## config.mk

```make
export PLATFORM = asap7
export DESIGN_NAME = demo_scene_sequencer
export DESIGN_NICKNAME = d
export VERILOG_FILES = /design/src/rtl/demo_scene_sequencer.sv
export SDC_FILE = /design/constraint.sdc
export NUM_CORES = 1
export LEC_CHECK = 0
export BUFFER_PORTS_ARGS = -buffer_cell BUFx2_ASAP7_75t_R
export CORE_MARGIN = 0.5
export CORE_UTILIZATION = 50
export CORNER = TC
export CTS_CLUSTER_DIAMETER = 25
export CTS_CLUSTER_SIZE = 16
export DETAILED_ROUTE_END_ITERATION = 8
export GPL_TIMING_DRIVEN = 1
export PLACE_DENSITY = 0.72
export SLEW_MARGIN = 20
export SYNTH_ARGS = -nofsm -noshare
export SYNTH_HDL_FRONTEND = slang
export SYNTH_SLANG_ARGS = --single-unit
```

## constraint.sdc

```tcl
# times in ps, capacitances in fF
create_clock -name clk -period 350 [get_ports clk]
set_input_delay 35 -clock clk [delete_from_list [all_inputs] [get_ports clk]]
set_output_delay 35 -clock clk [all_outputs]
set_load 1 [all_outputs]
```

## src/rtl/demo_scene_sequencer.sv

```systemverilog
// Scene scheduler: counts vsync frames and walks vga_state/audio_select through the scene loop.
// Optional fade gap between scenes is enabled with the SCENE_FADE_EN macro.
module demo_scene_sequencer #(
  parameter int NUM_SCENES   = 4,
  parameter int SCENE_FRAMES = 120,
  parameter int FADE_FRAMES  = 8,
  parameter int FRAME_CNT_W  = 8
) (
  input  logic       clk,
  input  logic       rst,
  input  logic       vsync,
  input  logic       skip,
  input  logic       pause,
  output logic [1:0] vga_state,
  output logic [1:0] audio_select,
  output logic       scene_blank,
  output logic       frame_tick
);

  typedef enum logic [0:0] {
    PLAY = 1'b0,
    FADE = 1'b1
  } state_t;

  localparam logic [1:0]             LAST_IDX   = 2'(NUM_SCENES - 1);
  localparam logic [FRAME_CNT_W-1:0] SCENE_LAST = FRAME_CNT_W'(SCENE_FRAMES - 1);
  localparam logic [FRAME_CNT_W-1:0] FADE_LAST  = FRAME_CNT_W'(FADE_FRAMES - 1);

  state_t                 state_r;
  logic                   vsync_q_r;
  logic                   skip_meta_r;
  logic                   skip_sync_r;
  logic                   skip_prev_r;
  logic [1:0]             scene_idx_r;
  logic [FRAME_CNT_W-1:0] frame_cnt_r;

  logic [1:0]             next_idx_s;
  logic                   skip_pulse_s;
  logic                   count_en_s;
  logic                   scene_end_s;
  logic                   fade_end_s;

  // Frame detect: one-cycle pulse on the first sampled low vsync cycle.
  always_ff @(posedge clk or posedge rst) begin
    if (rst) begin
      vsync_q_r  <= 1'b0;
      frame_tick <= 1'b0;
    end else begin
      vsync_q_r  <= vsync;
      frame_tick <= vsync_q_r & ~vsync;
    end
  end

  // Skip button synchroniser plus edge register.
  always_ff @(posedge clk or posedge rst) begin
    if (rst) begin
      skip_meta_r <= 1'b0;
      skip_sync_r <= 1'b0;
      skip_prev_r <= 1'b0;
    end else begin
      skip_meta_r <= skip;
      skip_sync_r <= skip_meta_r;
      skip_prev_r <= skip_sync_r;
    end
  end

  // Next-scene and end-of-interval decode.
  always_comb begin
    next_idx_s   = (scene_idx_r == LAST_IDX) ? 2'd0 : scene_idx_r + 2'd1;
    skip_pulse_s = skip_sync_r & ~skip_prev_r;
    count_en_s   = frame_tick & ~pause;
    // Skip bypasses pause; a coincident expiry still yields a single end.
    scene_end_s  = skip_pulse_s | (count_en_s & (frame_cnt_r == SCENE_LAST));
    fade_end_s   = skip_pulse_s | (count_en_s & (frame_cnt_r == FADE_LAST));
  end

  // Scene FSM with registered output decode.
  always_ff @(posedge clk or posedge rst) begin
    if (rst) begin
      state_r      <= PLAY;
      scene_idx_r  <= 2'd0;
      frame_cnt_r  <= '0;
      vga_state    <= 2'd0;
      audio_select <= 2'd1;
      scene_blank  <= 1'b0;
    end else begin
      case (state_r)
        PLAY: begin
          if (scene_end_s) begin
            frame_cnt_r <= '0;
`ifdef SCENE_FADE_EN
            state_r     <= FADE;
            scene_blank <= 1'b1;
`else
            scene_idx_r  <= next_idx_s;
            vga_state    <= next_idx_s;
            audio_select <= next_idx_s + 2'd1;
            scene_blank  <= 1'b0;
`endif
          end else if (count_en_s) begin
            frame_cnt_r <= frame_cnt_r + 1'b1;
          end
        end
        FADE: begin
          if (fade_end_s) begin
            state_r      <= PLAY;
            frame_cnt_r  <= '0;
            scene_idx_r  <= next_idx_s;
            vga_state    <= next_idx_s;
            audio_select <= next_idx_s + 2'd1;
            scene_blank  <= 1'b0;
          end else if (count_en_s) begin
            frame_cnt_r <= frame_cnt_r + 1'b1;
          end
        end
        default: begin
          state_r     <= PLAY;
          frame_cnt_r <= '0;
          scene_blank <= 1'b0;
        end
      endcase
    end
  end

endmodule

```

==> results.py <==
metrics = {
    "logic_synthesis": {
        "synth_cells": 72,
        "yosysWarnings": 1,
        "yosysTopAreaCell": "DFFASRHQNx1",
        "synthTopCellsByArea": "DFFASRHQNx1 57%, AND3x1 5.1%, NAND2x1 5.1%",
        "synth_area_um2": 12.0,
        "syn_avg_cell_area_um2": 0.166,
        "ys.flop_type": "DFFASRHQNx1",
        "yosysMostFrequentCell": "DFFASRHQNx1",
        "netlist.area_leader.share_pct": 57.1,
        "synth_common_cells": "18 x DFFASRHQNx1, 10 x INVx1, 7 x AND3x1, 7 x NAND2x1, 4 x OR3x1",
        "synth-seq-area-share_pct": 57.1,
        "async_reset_ff_share_pct": 100,
        "ys_ff_latch": 18,
        "synth_cell_type_count": 23,
    },
    "placement": {
        "portBuffers": 9,
        "hpwl_um": 121,
        "dp_cells": 130,
        "gp_congestion": 0.493,
        "post-place-ws_ps": 64.5,
        "place_area_um2": 14.1,
    },
    "floorplan": {
        "die_x_um": 5.89,
        "rows": 17,
        "initial_core_util_pct": 54.2,
        "core_area_um2": 22.1,
        "die_area_um2": 34.7,
        "fp.dieH_um": 5.89,
        "top_level_ports": 11,
    },
    "pwr": {
        "powerDensity_nw_per_um2": 7980,
        "ir_worst_vdd_mv": 3.26,
        "fin_total_pwr_mw": 0.116,
        "p_leak_nw": 8.57,
    },
    "cts": {
        "clkSinkCount": 18,
        "cts_tree": "built",
        "clk_pin_slew_ps": 29,
        "clock_path_buffers": 2,
        "cts-root-buf": "BUFx2",
        "cts_made_buffers": 3,
        "cts_resized": 0,
        "h-tree-depth": 1,
        "clkLatencyLatePin_ps": 44,
    },
    "final_layout": {
        "nNetsFinal": 109,
        "num_antenna_cells": 0,
        "syn_to_final_growth_pct": 21.8,
        "fin_cells": 136,
        "drive_above_1_share_pct": 27.5,
        "nFillCells": 124,
        "final_area_um2": 14.6,
        "final_util_pct": 66.0,
    },
    "drt": {
        "wl_um": 162,
        "viasPerCell": 5.16,
        "ant_nets": 0,
        "wl_per_cell_um": 1.19,
        "drcViolationCount": 0,
        "vias": 702,
        "dr.pass1.iters": 2,
        "drt_iter0_markers": 3,
    },
    "critical_path": {
        "critPathMaxFanout": 9,
        "start_kind": "flip-flop",
        "path_buf_inv": 0,
        "crit_arrival_ps": 314,
        "cp_data_required_time_ps": 377,
        "cpMaxStageDelayCell": "OR5x1",
        "cp_top_family": "simple AND/OR/NAND/NOR gates",
        "path_class": "reg -> reg",
        "critical_path.max_stage_delay_ps": 76,
        "crit_path_end_kind": "flip-flop",
        "crit_chain": "OR5x1, OR5x2, AND3x2, XNOR2x1",
    },
    "run_status": {
        "status": "complete, no violations",
    },
    "timing": {
        "worst_slew_pin_slew_ps": 150,
        "fmax_mhz": 3490,
        "relSlewSlack_pct": 53.0,
        "setup_ws_ps": 63.1,
        "finalSetupTns_ps": 0,
        "report.final.setup_viol": 0,
        "final_max_slew_viol_count": 0,
        "post-route-period-util_pct": 82.0,
        "fin_crit_ps": 287,
        "fin_skew_ps": 3.28,
        "rsz0062_at_grt": "no",
        "fin_hold_ws_ps": 6.76,
        "final-hold-violation-count": 0,
    },
    "global_route": {
        "grt_util_all_layers_pct": 6.64,
        "grt_max_degree": 19,
        "grt_pass1_wl_um": 282,
        "grt_pass1_vias": 680,
        "grt_overflow_total": 0,
    },
    "flow_run": {
        "maxCapViolations": 0,
    },
    "worst_hold_path": {
        "hold_path.class": "in -> reg",
    },
}
-- power by group --
group | total, mW | internal [mW] | switching, mW
sequential | 0.0596 | 0.0543 | 0.00527
clock | 0.0266 | 0.00896 | 0.0176
combinational | 0.0300 | 0.0145 | 0.0155
total | 0.116 | 0.0778 | 0.0384
-- routing by layer --
metal | wire length (µm) | share of wire (%) | up-vias | global-route usage [%]
M5 | 4 | 2.5 | 0 | 2.77
M7 | 0 | 0 | - | 0
M2 | 65 | 40 | 389 | 16.3
M4 | 14 | 8.6 | 4 | 2.45
M1 | - | - | 274 | -
M6 | 0 | 0 | 0 | 0
M3 | 78 | 48 | 35 | 11.9
-- final timing paths --
kind	from	slack [ps]	to	depth (start not counted)
max	frame_cnt_r[0]$_DFF_PP0_	63	scene_idx_r[0]$_DFFE_PP0P_	4
min	vsync	7	vsync_q_r$_DFF_PP0_	2
max reg2reg	frame_cnt_r[0]$_DFF_PP0_	63	scene_idx_r[0]$_DFFE_PP0P_	4
min reg2reg	skip_meta_r$_DFF_PP0_	46	skip_sync_r$_DFF_PP0_	1
max in group asynchronous	rst	263	audio_select[0]$_DFFE_PP1P_	2
min in group asynchronous	rst	21	skip_meta_r$_DFF_PP0_	2
-- area by class of cell --
cell class	count	area, µm²	share of cell area, %
repair buffers	12	0.875	6.01
tie cells	19	0.831	5.71
flip-flops and latches	18	6.82	46.8
multi-input cells	40	4.39	30.1
well taps	34	0.991	6.81
inverters	10	0.437	3.00
clock buffers	3	0.219	1.50
-- kinds of logic (layout without fill, tap and decap cells) --
family | Yosys count | after routing | share of synthesized area [%]
DFF | 18 | 18 | 57.1
buffers and inverters | 12 | 25 | 5.49
AOI/OAI and AO/OA | 5 | 5 | 5.85
and+or+nand+nor | 31 | 31 | 25.2
xor gates and xnor gates | 4 | 4 | 5.61
other | 2 | 19 | 0.732
-- registers in the layout, summed over array words and instances, names as in the netlist --
name          count
vsync_q_r         1
scene_idx_r       2
skip_prev_r       1
frame_cnt_r       8
state_r           1
frame_tick        1
skip_meta_r       1
audio_select      2
skip_sync_r       1
-- cell usage in the layout, fill, tap and decap left out, types with 2 or more instances in the layout --
cell type	Yosys	final
AND2x2	2	2
DFFASRHQNx1	18	18
AND4x2	2	2
AOI21x1	2	2
INVx1	10	10
BUFx2	1	15
XOR2x2	2	2
OR4x2	3	3
OR3x1	4	4
XNOR2x1	2	2
OAI21x1	2	2
TIEHIx1	1	18
AND3x1	7	7
NAND2x1	7	7
-- what timing repair did --
item | CTS | global route
hold endpoints to repair | 3 | 1
setup buffers | 0 | 0
setup endpoints to repair | 0 | 0
hold buffers | 2 | 1
Power figures use the tool's default switching activity.
